===== config.mk =====
export PLATFORM = asap7
export DESIGN_NAME = stepper_pulse_gen
export DESIGN_NICKNAME = d
export VERILOG_FILES = /design/src/rtl/stepper_pkg.sv /design/src/rtl/stepper_channel.sv /design/src/rtl/stepper_pulse_gen.sv
export SDC_FILE = /design/constraint.sdc
export NUM_CORES = 1
export LEC_CHECK = 0
export BUFFER_PORTS_ARGS = -buffer_cell BUFx3_ASAP7_75t_R
export CORE_AREA = 0.5 0.5 10.2 10.4
export CORNER = TC
export CTS_BUF_LIST = BUFx2_ASAP7_75t_R BUFx4_ASAP7_75t_R BUFx8_ASAP7_75t_R
export DETAILED_ROUTE_END_ITERATION = 16
export DIE_AREA = 0 0 10.7 10.9
export GPL_TIMING_DRIVEN = 0
export PLACE_DENSITY = 0.75
export SETUP_SLACK_MARGIN = 2.0
export SLEW_MARGIN = 20
export SYNTH_ARGS = -nofsm -noshare
export SYNTH_HDL_FRONTEND = slang
export SYNTH_SLANG_ARGS = --single-unit

===== constraint.sdc =====
# times in ps, capacitances in fF
create_clock -name clk -period 256 [get_ports clk]
set_input_delay 51.2 -clock clk [delete_from_list [all_inputs] [get_ports clk]]
set_output_delay 51.2 -clock clk [all_outputs]
set_load 0.5 [all_outputs]

===== src/rtl/stepper_pkg.sv =====
// Shared types and default parameters for the multi-channel stepper pulse generator.
package stepper_pkg;

    typedef enum logic [1:0] {
        IDLE  = 2'd0,
        SETUP = 2'd1,
        HIGH  = 2'd2,
        LOW   = 2'd3
    } stepper_state_t;

    localparam int DEF_NUM_CH     = 2;
    localparam int DEF_COUNT_W    = 16;
    localparam int DEF_HIGH_TICKS = 4;
    localparam int DEF_LOW_TICKS  = 4;
    localparam int DEF_POS_W      = 24;

    // The phase counter only has to reach the longer phase length minus one.
    function automatic int tick_cnt_width(input int high_ticks, input int low_ticks);
        int longest;
        longest = (high_ticks > low_ticks) ? high_ticks : low_ticks;
        return (longest > 1) ? $clog2(longest) : 1;
    endfunction

endpackage


===== src/rtl/stepper_channel.sv =====
// One stepper channel: IDLE/SETUP/HIGH/LOW sequencer with remaining-step and phase counters.
// STEPPER_POSITION_EN adds a signed, wrapping position counter.
module stepper_channel
    import stepper_pkg::*;
#(
    parameter int COUNT_W    = DEF_COUNT_W,
    parameter int HIGH_TICKS = DEF_HIGH_TICKS,
    parameter int LOW_TICKS  = DEF_LOW_TICKS
`ifdef STEPPER_POSITION_EN
    ,
    parameter int POS_W      = DEF_POS_W
`endif
) (
    input  logic               clk,
    input  logic               reset_n,
    input  logic               clk_en,
    input  logic               trigger,
    input  logic [COUNT_W-1:0] num_steps,
    input  logic               dir_in,
    input  logic               abort,
    output logic               step,
    output logic               dir,
    output logic               busy,
    output logic               done
`ifdef STEPPER_POSITION_EN
    ,
    output logic signed [POS_W-1:0] position
`endif
);

    localparam int                TICK_W    = tick_cnt_width(HIGH_TICKS, LOW_TICKS);
    localparam logic [TICK_W-1:0] HIGH_LAST = TICK_W'(HIGH_TICKS - 1);
    localparam logic [TICK_W-1:0] LOW_LAST  = TICK_W'(LOW_TICKS - 1);

    stepper_state_t     state_r;
    logic [TICK_W-1:0]  tick_cnt_r;
    logic [COUNT_W-1:0] remaining_r;
    logic               step_r;
    logic               dir_r;
    logic               busy_r;
    logic               done_r;
    logic               low_end_s;
    logic               last_step_s;
    logic               pulse_start_s;

    assign low_end_s     = (state_r == LOW) && (tick_cnt_r == LOW_LAST);
    assign last_step_s   = (remaining_r == COUNT_W'(1));
    // A pulse starts on SETUP->HIGH or LOW->HIGH, unless abort takes the tick.
    assign pulse_start_s = clk_en && !abort &&
                           ((state_r == SETUP) || (low_end_s && !last_step_s));

    // Channel sequencer; done is cleared on every clk so it is one cycle wide even with gapped ticks.
    always_ff @(posedge clk or negedge reset_n) begin
        if (!reset_n) begin
            state_r     <= IDLE;
            tick_cnt_r  <= {TICK_W{1'b0}};
            remaining_r <= {COUNT_W{1'b0}};
            step_r      <= 1'b0;
            dir_r       <= 1'b0;
            busy_r      <= 1'b0;
            done_r      <= 1'b0;
        end else begin
            done_r <= 1'b0;
            if (clk_en) begin
                if (abort) begin
                    state_r    <= IDLE;
                    tick_cnt_r <= {TICK_W{1'b0}};
                    step_r     <= 1'b0;
                    busy_r     <= 1'b0;
                end else begin
                    case (state_r)
                        IDLE: begin
                            if (trigger) begin
                                remaining_r <= num_steps;
                                dir_r       <= dir_in;
                                if (num_steps != {COUNT_W{1'b0}}) begin
                                    state_r <= SETUP;
                                    busy_r  <= 1'b1;
                                end else begin
                                    done_r  <= 1'b1;
                                end
                            end
                        end
                        SETUP: begin
                            state_r    <= HIGH;
                            tick_cnt_r <= {TICK_W{1'b0}};
                            step_r     <= 1'b1;
                        end
                        HIGH: begin
                            if (tick_cnt_r == HIGH_LAST) begin
                                state_r    <= LOW;
                                tick_cnt_r <= {TICK_W{1'b0}};
                                step_r     <= 1'b0;
                            end else begin
                                tick_cnt_r <= tick_cnt_r + TICK_W'(1);
                            end
                        end
                        LOW: begin
                            if (low_end_s) begin
                                tick_cnt_r  <= {TICK_W{1'b0}};
                                remaining_r <= remaining_r - COUNT_W'(1);
                                if (last_step_s) begin
                                    state_r <= IDLE;
                                    busy_r  <= 1'b0;
                                    done_r  <= 1'b1;
                                end else begin
                                    state_r <= HIGH;
                                    step_r  <= 1'b1;
                                end
                            end else begin
                                tick_cnt_r <= tick_cnt_r + TICK_W'(1);
                            end
                        end
                        default: begin
                            state_r    <= IDLE;
                            tick_cnt_r <= {TICK_W{1'b0}};
                            step_r     <= 1'b0;
                            busy_r     <= 1'b0;
                        end
                    endcase
                end
            end
        end
    end

    assign step = step_r;
    assign dir  = dir_r;
    assign busy = busy_r;
    assign done = done_r;

`ifdef STEPPER_POSITION_EN
    logic signed [POS_W-1:0] position_r;
    logic signed [POS_W-1:0] position_delta_s;

    // All-ones is -1, so a single adder covers both directions and wraps naturally.
    assign position_delta_s = dir_r ? POS_W'(1) : {POS_W{1'b1}};

    // Position counter advances once per started pulse, including pulses later truncated.
    always_ff @(posedge clk or negedge reset_n) begin
        if (!reset_n) begin
            position_r <= {POS_W{1'b0}};
        end else if (pulse_start_s) begin
            position_r <= position_r + position_delta_s;
        end else begin
            position_r <= position_r;
        end
    end

    assign position = position_r;
`endif

endmodule


===== src/rtl/stepper_pulse_gen.sv =====
// NUM_CH independent stepper channels sharing clk_en and abort.
// Define STEPPER_POSITION_EN to add the flattened signed position output.
module stepper_pulse_gen
    import stepper_pkg::*;
#(
    parameter int NUM_CH     = DEF_NUM_CH,
    parameter int COUNT_W    = DEF_COUNT_W,
    parameter int HIGH_TICKS = DEF_HIGH_TICKS,
    parameter int LOW_TICKS  = DEF_LOW_TICKS,
    parameter int POS_W      = DEF_POS_W
) (
    input  logic                      clk,
    input  logic                      reset_n,
    input  logic                      clk_en,
    input  logic [NUM_CH-1:0]         trigger,
    input  logic [NUM_CH*COUNT_W-1:0] num_steps,
    input  logic [NUM_CH-1:0]         dir_in,
    input  logic                      abort,
    output logic [NUM_CH-1:0]         step,
    output logic [NUM_CH-1:0]         dir,
    output logic [NUM_CH-1:0]         busy,
    output logic [NUM_CH-1:0]         done,
    output logic                      all_idle
`ifdef STEPPER_POSITION_EN
    ,
    output logic [NUM_CH*POS_W-1:0]   position
`endif
);

    for (genvar i = 0; i < NUM_CH; i++) begin : g_ch
        stepper_channel #(
            .COUNT_W    (COUNT_W),
            .HIGH_TICKS (HIGH_TICKS),
            .LOW_TICKS  (LOW_TICKS)
`ifdef STEPPER_POSITION_EN
            ,
            .POS_W      (POS_W)
`endif
        ) u_channel (
            .clk       (clk),
            .reset_n   (reset_n),
            .clk_en    (clk_en),
            .trigger   (trigger[i]),
            .num_steps (num_steps[i*COUNT_W +: COUNT_W]),
            .dir_in    (dir_in[i]),
            .abort     (abort),
            .step      (step[i]),
            .dir       (dir[i]),
            .busy      (busy[i]),
            .done      (done[i])
`ifdef STEPPER_POSITION_EN
            ,
            .position  (position[i*POS_W +: POS_W])
`endif
        );
    end

`ifndef STEPPER_POSITION_EN
    // POS_W only sizes the position counters; keep it referenced when they are absent.
    if (POS_W < 1) begin : g_pos_w_unused
    end
`endif

    assign all_idle = ~|busy;

endmodule

==> flow_summary.toml, run 1 <==
[route]
drt_iter0_markers = 69
dr.pass1.iters = 4
wl_per_cell_um = 1.94
vias = 4322
routed_wl_um = 1150
route.detailed.drc = 0
final_antenna_net_count = 0
detail_route.vias_per_cell = 7.26

[floorplan]
core_sq_um = 93.4
dieWidth_um = 10.7
rows = 36
die_h_um = 10.9
die-area_sq_um = 117
ios = 49
initial_utilization_pct = 52.4

[yosys]
synth.distinct_cells = 34
netlist_area_sq_um = 49.0
synth_flop_cell = "DFFASRHQNx1"
async_reset_ff_share_pct = 100
synth_area_per_cell_sq_um = 0.135
synth_warnings = 1
netlist_instances = 364
synth.yosys.seq_area_share_pct = 37.1
ys_ff_latch = 48

[sta]
max_freq_mhz = 3770
holdWs_ps = 5.50
fin_ws_ps = -9.03
final.setup_skew_ps = 5.62
rsz0062_at_grt = "yes"
worstMarginPinSlew_ps = 151
period_share_pct = 104
tns_ps = -37.6
setup_violations = 6
slew_viol_final = 0
hold_viol_final = 0
finalCriticalPeriod_ps = 265
maxSlewHeadroom_pct = 52.7

[critical_path]
critical_path_class = "reg2reg"
crit_buf_inv = 1
crit_slowest_cell = "DFFASRHQNx1"
cp_top_family = "simple AND/OR/NAND/NOR gates"
start_kind = "register"
cp_cell_sequence = "AND5x2, AND4x1, BUFx6f, AND3x1, AO21x1, AO32x1"
end_kind = "register"
critPathArrivalTime_ps = 304
crit_fanout = 8
required_ps = 295
max_stage_delay_ps = 73

[power_and_ir_drop]
p_leak_nw = 53.3
peakVddDrop_v = 0.00689
power_mw = 1.33
power.density_nw_per_um2 = 20300

[final_layout]
area_growth_syn_to_layout_pct = 34.2
fin_nets = 564
antenna_cells = 0
design_area_sq_um = 65.8
final_util_pct = 70.4
drive_gt1_share_pct = 44.2
mostFrequentLayoutCells = "104 x BUFx3, 48 x DFFASRHQNx1, 48 x TIEHIx1"
layout_commonest_cell = "BUFx3"
fill_cells = 510

[clock_network]
cts_made_buffers = 5
cts.sinks = 48
htreeDepth = 2
cts_tree = "built"
clk_latency_ps = 57
root_buffer = "BUFx2"
cts_buffer_depth = 2
cts_hold_buf = 0
clk_pin_slew_ps = 43

[placement]
dpl_cell_area_sq_um = 57.7
routabilityCongestion = 0.558
dp_hpwl_um = 756
io_buffer_count = 47

[grt]
grt_pass1_wl_um = 1780
grt_usage_pct = 11.7
grt-ovfl-total = 0
grt_max_degree = 49
grt_pass1_vias = 3841

[min_path]
hp-class = "in2reg"

[status]
status = "finished, violations left"
violations = "negative setup slack"

[job]
max_cap_violations = 0
## logic make-up (layout without fill, tap and decap cells)
| group | after synthesis | count (layout) | share of synthesized area (%) |
|---|---|---|---|
| buffers and inverters | 60 | 172 | 7.71 |
| other | 1 | 48 | 0.0893 |
| DFF | 48 | 48 | 37.1 |
| AOI/OAI and AO/OA | 140 | 140 | 32.1 |
| and+or+nand+nor | 115 | 115 | 23.0 |
## worst paths after layout
path	cells after the start	start	endpoint	slack, ps
min in group asynchronous	1	reset_n	g_ch[0].u_channel.remaining_r[3]	9
max in group asynchronous	1	reset_n	g_ch[0].u_channel.remaining_r[11]	209
worst max-delay path	6	g_ch[1].u_channel.remaining_r[0]	g_ch[1].u_channel.remaining_r[8]	-9
worst max register to register	6	g_ch[1].u_channel.remaining_r[0]	g_ch[1].u_channel.remaining_r[8]	-9
worst min register to register	1	g_ch[0].u_channel.step	g_ch[0].u_channel.step	55
worst min-delay path	3	num_steps[21]	g_ch[1].u_channel.remaining_r[5]	6
## worst reg2reg max path, delay by kind of cell, from the launching register on
family | cells | stage delay (ps)
AO/OA/AOI/OAI | 2 | 41
buffers and inverters | 1 | 23
flip-flops | 1 | 73
AND/OR/NAND/NOR | 3 | 111
## per-layer routing
metal / track usage [%] / wire [um]
M2: 28.0 / 383
M3: 24.6 / 618
M4: 2.09 / 132
M5: 2.01 / 19
M6: 0 / 0
M7: 0 / 0
## flip-flops by register name, indices dropped and copies added, names as in the netlist
name	cells
g_ch.u_channel.remaining_r	32
g_ch.u_channel.dir	2
g_ch.u_channel.done	2
g_ch.u_channel.tick_cnt_r	4
g_ch.u_channel.step	2
g_ch.u_channel.busy	2
g_ch.u_channel.state_r	4
## synth_stat cells (2+ instances only)
cell type / n / area share [%]
OA21x2: 26 / 5.4
OAI21x1: 7 / 1.7
AO21x2: 3 / 0.62
AND4x1: 11 / 2.3
NOR2x1: 10 / 1.8
OR3x1: 9 / 1.6
AO22x1: 4 / 1.1
INVx1: 32 / 2.9
AND3x1: 17 / 3.0
OA211x2: 6 / 1.4
OR5x1: 4 / 0.95
AOI211x1: 4 / 1.4
OAI22x1: 14 / 4.2
AND5x1: 8 / 1.9
OR2x2: 4 / 0.71
AND5x2: 2 / 1.2
OR4x1: 5 / 1.0
BUFx2: 17 / 2.5
DFFASRHQNx1: 48 / 37
BUFx3: 6 / 1.1
AO32x1: 9 / 2.1
BUFx6f: 3 / 0.89
AOI21x1: 17 / 4.0
AO22x2: 3 / 0.89
NAND2x1: 18 / 3.2
NAND3x1: 2 / 0.65
AND2x2: 24 / 4.3
OA22x2: 2 / 0.60
AO21x1: 40 / 7.1
AOI22x1: 5 / 1.5
## layout make-up
type | instances | area (sq um) | share of cell area (%)
tap | 72 | 2.10 | 3.19
buffer | 26 | 2.93 | 4.46
tie | 48 | 2.10 | 3.19
multi-input combinational | 255 | 29.0 | 44.1
clock inverter | 1 | 0.0729 | 0.111
timing repair buffer | 107 | 9.54 | 14.5
inverter | 33 | 1.49 | 2.26
clock buffer | 5 | 0.365 | 0.554
sequential | 48 | 18.2 | 27.7
## timing repair
action                                  in CTS  in global routing
pin swaps                                   13                 23
setup buffers                               41                 16
endpoints found under the setup margin      39                 30
gates resized for setup                     22                 19
gates cloned                                 0                  3
## report_power, final
group | switching, mW | internal [mW] | leakage, nW
Sequential | 0.0982 | 0.362 | 8.18
Combinational | 0.368 | 0.413 | 44.7
Clock | 0.0689 | 0.0219 | 0.418
## metrics by stage
| stage | cells | setup slack [ps] |
|---|---|---|
| 2_1_floorplan | 411 | -12.9 |
| 3_3_place_gp | 530 | -32.0 |
| 3_5_place_dp | 530 | -33.6 |
| 4_1_cts | 576 | -7.15 |
| 5_1_grt | 595 | -15.0 |
| 6_report | 595 | -9.03 |
Power figures use the tool's default switching activity.
==> inputs of run 2 (changes only) <==
Settings changed: CORE_AREA 0.5 0.5 10.2 10.4 to 0.5 0.5 9.8 10, DIE_AREA 0 0 10.7 10.9 to 0 0 10.3 10.5, PLACE_DENSITY 0.75 to 0.77.
Clock period 256 ps to 280 ps, I/O delays scaled along.
==> flow_summary.toml, run 2 (synthesis gave the netlist of run 1 again) <==
[grt]
grt_max_degree = 49
grt_usage_pct = 11.6
grt_pass1_wl_um = 1670
grt_pass1_vias = 3616
grt-ovfl-total = 0

[critical_path]
end_kind = "register"
crit_buf_inv = 2
crit_slowest_cell = "DFFASRHQNx1"
critPathArrivalTime_ps = 311
start_kind = "register"
crit_fanout = 10
cp_top_family = "compound AO/OA/AOI/OAI gates"
r2r.worst_path.cells = 6
max_stage_delay_ps = 70
crit_cells = 6
required_ps = 315
crit_path_frequent_cell = "BUFx3"
critical_path_class = "reg2reg"
cp_cell_sequence = "BUFx3, NAND3x1, AOI211x1, BUFx3, AO21x1, OAI21x1"
reg2reg_slack_ps = 4

[final_layout]
fin_nets = 520
regMostFlops = "g_ch.u_channel.remaining_r"
drive_gt1_share_pct = 35.8
top_regs = "g_ch.u_channel.remaining_r (32), g_ch.u_channel.state_r (4), g_ch.u_channel.tick_cnt_r (4)"
layout_commonest_cell = "BUFx3"
instances_no_fill = 550
multi_input_area_sq_um = 27.1
fill_cells = 509
layout.area.seq_sq_um = 18.2
area_growth_syn_to_layout_pct = 21.0
mostFrequentLayoutCells = "66 x BUFx3, 48 x DFFASRHQNx1, 48 x TIEHIx1"
largest_register_ffs = 32
antenna_cells = 0

[sta]
fin_ws_ps = 4.45
hold_viol_final = 0
final.setup_skew_ps = 6.72
setup_violations = 0
worstMarginPinSlew_ps = 151
rsz0062_at_grt = "yes"
finalCriticalPeriod_ps = 276
holdWs_ps = 9.86
period_share_pct = 98.4
max_freq_mhz = 3630
slew_viol_final = 0
maxSlewHeadroom_pct = 52.9
tns_ps = 0

[clock_network]
cts_buffer_depth = 2
root_buffer = "BUFx2"
htreeDepth = 2
clk_pin_slew_ps = 43
cts_made_buffers = 5
cts_tree = "built"
cts.sinks = 48
clk_latency_ps = 56

[floorplan]
die-area_sq_um = 108
ios = 49
initial_utilization_pct = 56.2
die_h_um = 10.5
dieWidth_um = 10.3
core_sq_um = 87.3
rows = 35

[power_and_ir_drop]
p_leak_nw = 42.8
power_mw = 1.07
power.density_nw_per_um2 = 18000
peakVddDrop_v = 0.00513

[placement]
routabilityCongestion = 0.557
dp_slack_ps = -16.2
io_buffer_count = 47
dp_hpwl_um = 736
place_inst = 528

[job]
max_cap_violations = 0

[min_path]
hold_path_depth = 2
hp-class = "in2reg"

[route]
routed_wl_um = 1010
final_antenna_net_count = 0
dr.pass1.iters = 4
wl_per_cell_um = 1.83
vias = 4019
route.detailed.drc = 0
drt_iter0_markers = 100
detail_route.vias_per_cell = 7.31

[status]
status = "completed"
-- run 2: changes by cell type in the layout (fill, tap and decap cells not counted), sizes merged --
cell / previous run / this run
BUF: 138 / 95
-- run 2: layout make-up --
| type | instances | area share, % |
|---|---|---|
| multi-input cells | 255 | 45.8 |
| flip-flops and latches | 48 | 30.7 |
| clock inverters | 1 | 0.0984 |
| well taps | 70 | 3.44 |
| clock buffers | 6 | 0.738 |
| repair buffers | 62 | 9.29 |
| inverters | 33 | 2.46 |
| plain buffers | 27 | 3.98 |
| tie cells | 48 | 3.54 |
-- run 2: power by group --
part           internal [mW]  total [mW]  switching [mW]  leakage [nW]
logic                  0.279       0.549           0.270          34.1
registers              0.331       0.433           0.102          8.18
clock network         0.0228      0.0839          0.0611         0.460
total                  0.632        1.07           0.434          42.8
-- run 2: final timing paths --
path | from | endpoint
max | g_ch[0].u_channel.state_r[1] | g_ch[0].u_channel.remaining_r[6]
min | dir_in[0] | g_ch[0].u_channel.dir
max reg2reg | g_ch[0].u_channel.state_r[1] | g_ch[0].u_channel.remaining_r[6]
min reg2reg | g_ch[0].u_channel.step | g_ch[0].u_channel.step
max in group asynchronous | reset_n | g_ch[0].u_channel.remaining_r[4]
min in group asynchronous | reset_n | g_ch[1].u_channel.remaining_r[2]
-- run 2: stage by stage --
stage	utilization (%)	cell area, sq um
6_report	68.0	59.3
2_1_floorplan	-	51.1
3_3_place_gp	65.6	57.2
4_1_cts	67.2	58.6
3_5_place_dp	65.6	57.2
5_1_grt	68.0	59.3
-- run 2: per-layer routing --
metal / vias to the layer above / GRT usage (%) / routed length (um)
M3: 308 / 22.6 / 489
M7: - / 0 / 0
M4: 30 / 2.35 / 111
M6: 0 / 0 / 0
M5: 0 / 1.95 / 17
M2: 2170 / 30.0 / 392
M1: 1511 / - / -
-- run 2: what timing repair did --
item,4_1_cts,5_1_grt
gates resized for setup,0,7
setup endpoints to repair,22,15
hold buffers,0,0
pin swaps,2,2
setup buffers,10,5
endpoints found under the hold margin,0,0
cloned,0,0
==> inputs of run 3 (changes only) <==
Settings changed: SETUP_SLACK_MARGIN 2.0 to 5.0.
==> flow_summary.toml, run 3 (synthesis gave the netlist of run 1 again) <==
[final_layout]
instances_no_fill = 559
fin_nets = 528
drive_gt1_share_pct = 37.0
top_regs = "g_ch.u_channel.remaining_r (32), g_ch.u_channel.state_r (4), g_ch.u_channel.tick_cnt_r (4)"
mostFrequentLayoutCells = "75 x BUFx3, 48 x DFFASRHQNx1, 48 x TIEHIx1"
design_area_sq_um = 60.1
regMostFlops = "g_ch.u_channel.remaining_r"
area_growth_syn_to_layout_pct = 22.7
largest_register_ffs = 32
layout_commonest_cell = "BUFx3"
antenna_cells = 0

[floorplan]
ios = 49
core_sq_um = 87.3
initial_utilization_pct = 56.2
rows = 35
die-area_sq_um = 108
dieWidth_um = 10.3
die_h_um = 10.5

[critical_path]
critical_path_class = "reg2reg"
end_kind = "register"
crit_fanout = 7
critPathArrivalTime_ps = 315
cp_top_family = "simple AND/OR/NAND/NOR gates"
crit_cells = 6
start_kind = "register"
cp_cell_sequence = "AND5x2, AND4x1, BUFx6f, AND3x1, AO21x1, AO21x1"
crit_slowest_cell = "DFFASRHQNx1"
r2r.worst_path.cells = 6
crit_path_frequent_cell = "AO21x1"
required_ps = 319
crit_buf_inv = 1
max_stage_delay_ps = 74

[power_and_ir_drop]
power.density_nw_per_um2 = 18100
p_leak_nw = 44.2
peakVddDrop_v = 0.00472

[placement]
dpl_cell_area_sq_um = 57.2
routabilityCongestion = 0.551
place_inst = 528
dp_hpwl_um = 744
io_buffer_count = 47

[grt]
grt-ovfl-total = 0
grt_pass1_wl_um = 1660
grt_max_degree = 49
grt_pass1_vias = 3644
grt_usage_pct = 11.5

[clock_network]
cts_buffer_depth = 2
clk_latency_ps = 57
cts_tree = "built"
htreeDepth = 2
cts_hold_buf = 0
root_buffer = "BUFx2"
cts_made_buffers = 5
cts.sinks = 48
clk_pin_slew_ps = 44

[min_path]
hp-class = "in2reg"
hold_path_depth = 2

[sta]
worstMarginPinSlew_ps = 148
hold_viol_final = 0
final.setup_skew_ps = 7.35
setup_violations = 0
finalCriticalPeriod_ps = 277
max_freq_mhz = 3620
rsz0062_at_grt = "yes"
holdWs_ps = 9.00
slew_viol_final = 0
period_share_pct = 98.8
maxSlewHeadroom_pct = 53.8
tns_ps = 0

[route]
m3_length_um = 508
route.detailed.drc = 0
final_antenna_net_count = 0
dr_wl_m4_um = 112
routed_wl_um = 1030
vias = 4041
wl_m2_um = 391
detail_route.vias_per_cell = 7.23
wl_per_cell_um = 1.84
dr.pass1.iters = 2
drt_iter0_markers = 50

[job]
max_cap_violations = 0

[status]
status = "completed"
## run 3: changes by cell type in the layout (fill, tap and decap cells not counted)
cell,delta
AND3x1,-1
BUFx2,-1
BUFx4f,-1
BUFx3,+9
AND4x2,-1
INVx3,+1
AND3x2,+1
AND4x1,+1
BUFx6f,+1
## run 3: where the power goes
group / internal (mW) / switching, mW / leakage [nW]
combinational: 0.290 / 0.279 / 35.5
clock: 0.0242 / 0.0637 / 0.537
sequential: 0.331 / 0.0988 / 8.18
total: 0.645 / 0.442 / 44.2
## run 3: what timing repair did
item                                    4_1_cts  5_1_grt
endpoints found under the setup margin       26       18
pin swaps                                     2        2
resized for setup                             1        7
setup buffers                                10       13
## run 3: path summary, 6_finish.rpt
kind,start,end,slack [ps]
max,g_ch[1].u_channel.remaining_r[1],g_ch[1].u_channel.remaining_r[9],3
min,dir_in[0],g_ch[0].u_channel.dir,9
max reg2reg,g_ch[1].u_channel.remaining_r[1],g_ch[1].u_channel.remaining_r[9],3
min reg2reg,g_ch[0].u_channel.step,g_ch[0].u_channel.step,54
max in group asynchronous,reset_n,g_ch[0].u_channel.remaining_r[13],228
min in group asynchronous,reset_n,g_ch[1].u_channel.remaining_r[1],14
## run 3: worst reg2reg max path: cells and delay by family (launching register included)
kind | cells | stage delay, ps
DFF | 1 | 74
AOI/OAI and AO/OA | 2 | 43
buffers and inverters | 1 | 21
and+or+nand+nor | 3 | 119
## run 3: metrics by stage
step | power (mW) | worst slack, ps | utilization, %
after floorplan | 0.842 | 11.1 | -
after global placement | 0.933 | -15.6 | 65.6
after detailed placement | 0.941 | -16.8 | 65.6
after CTS | 1.05 | 2.58 | 67.3
after global routing | 1.12 | -1.72 | 68.9
final | 1.09 | 3.42 | 68.9
## run 3: cell type report
class,instances,area [sq um]
sequential,48,18.2
fill,514,27.1
tap,70,2.04
multi-input combinational,255,27.1
buffer,27,2.38
clock inverter,2,0.131
timing repair buffer,70,6.24
inverter,33,1.46
tie,48,2.10
clock buffer,6,0.437
## run 3: layer usage
metal	part of all wire [%]	track usage, %	up-vias
M1	-	-	1528
M2	38	28.9	2204
M3	49	22.9	276
M4	11	2.80	33
M5	1.5	1.52	0
M6	0	0	0
M7	0	0	-
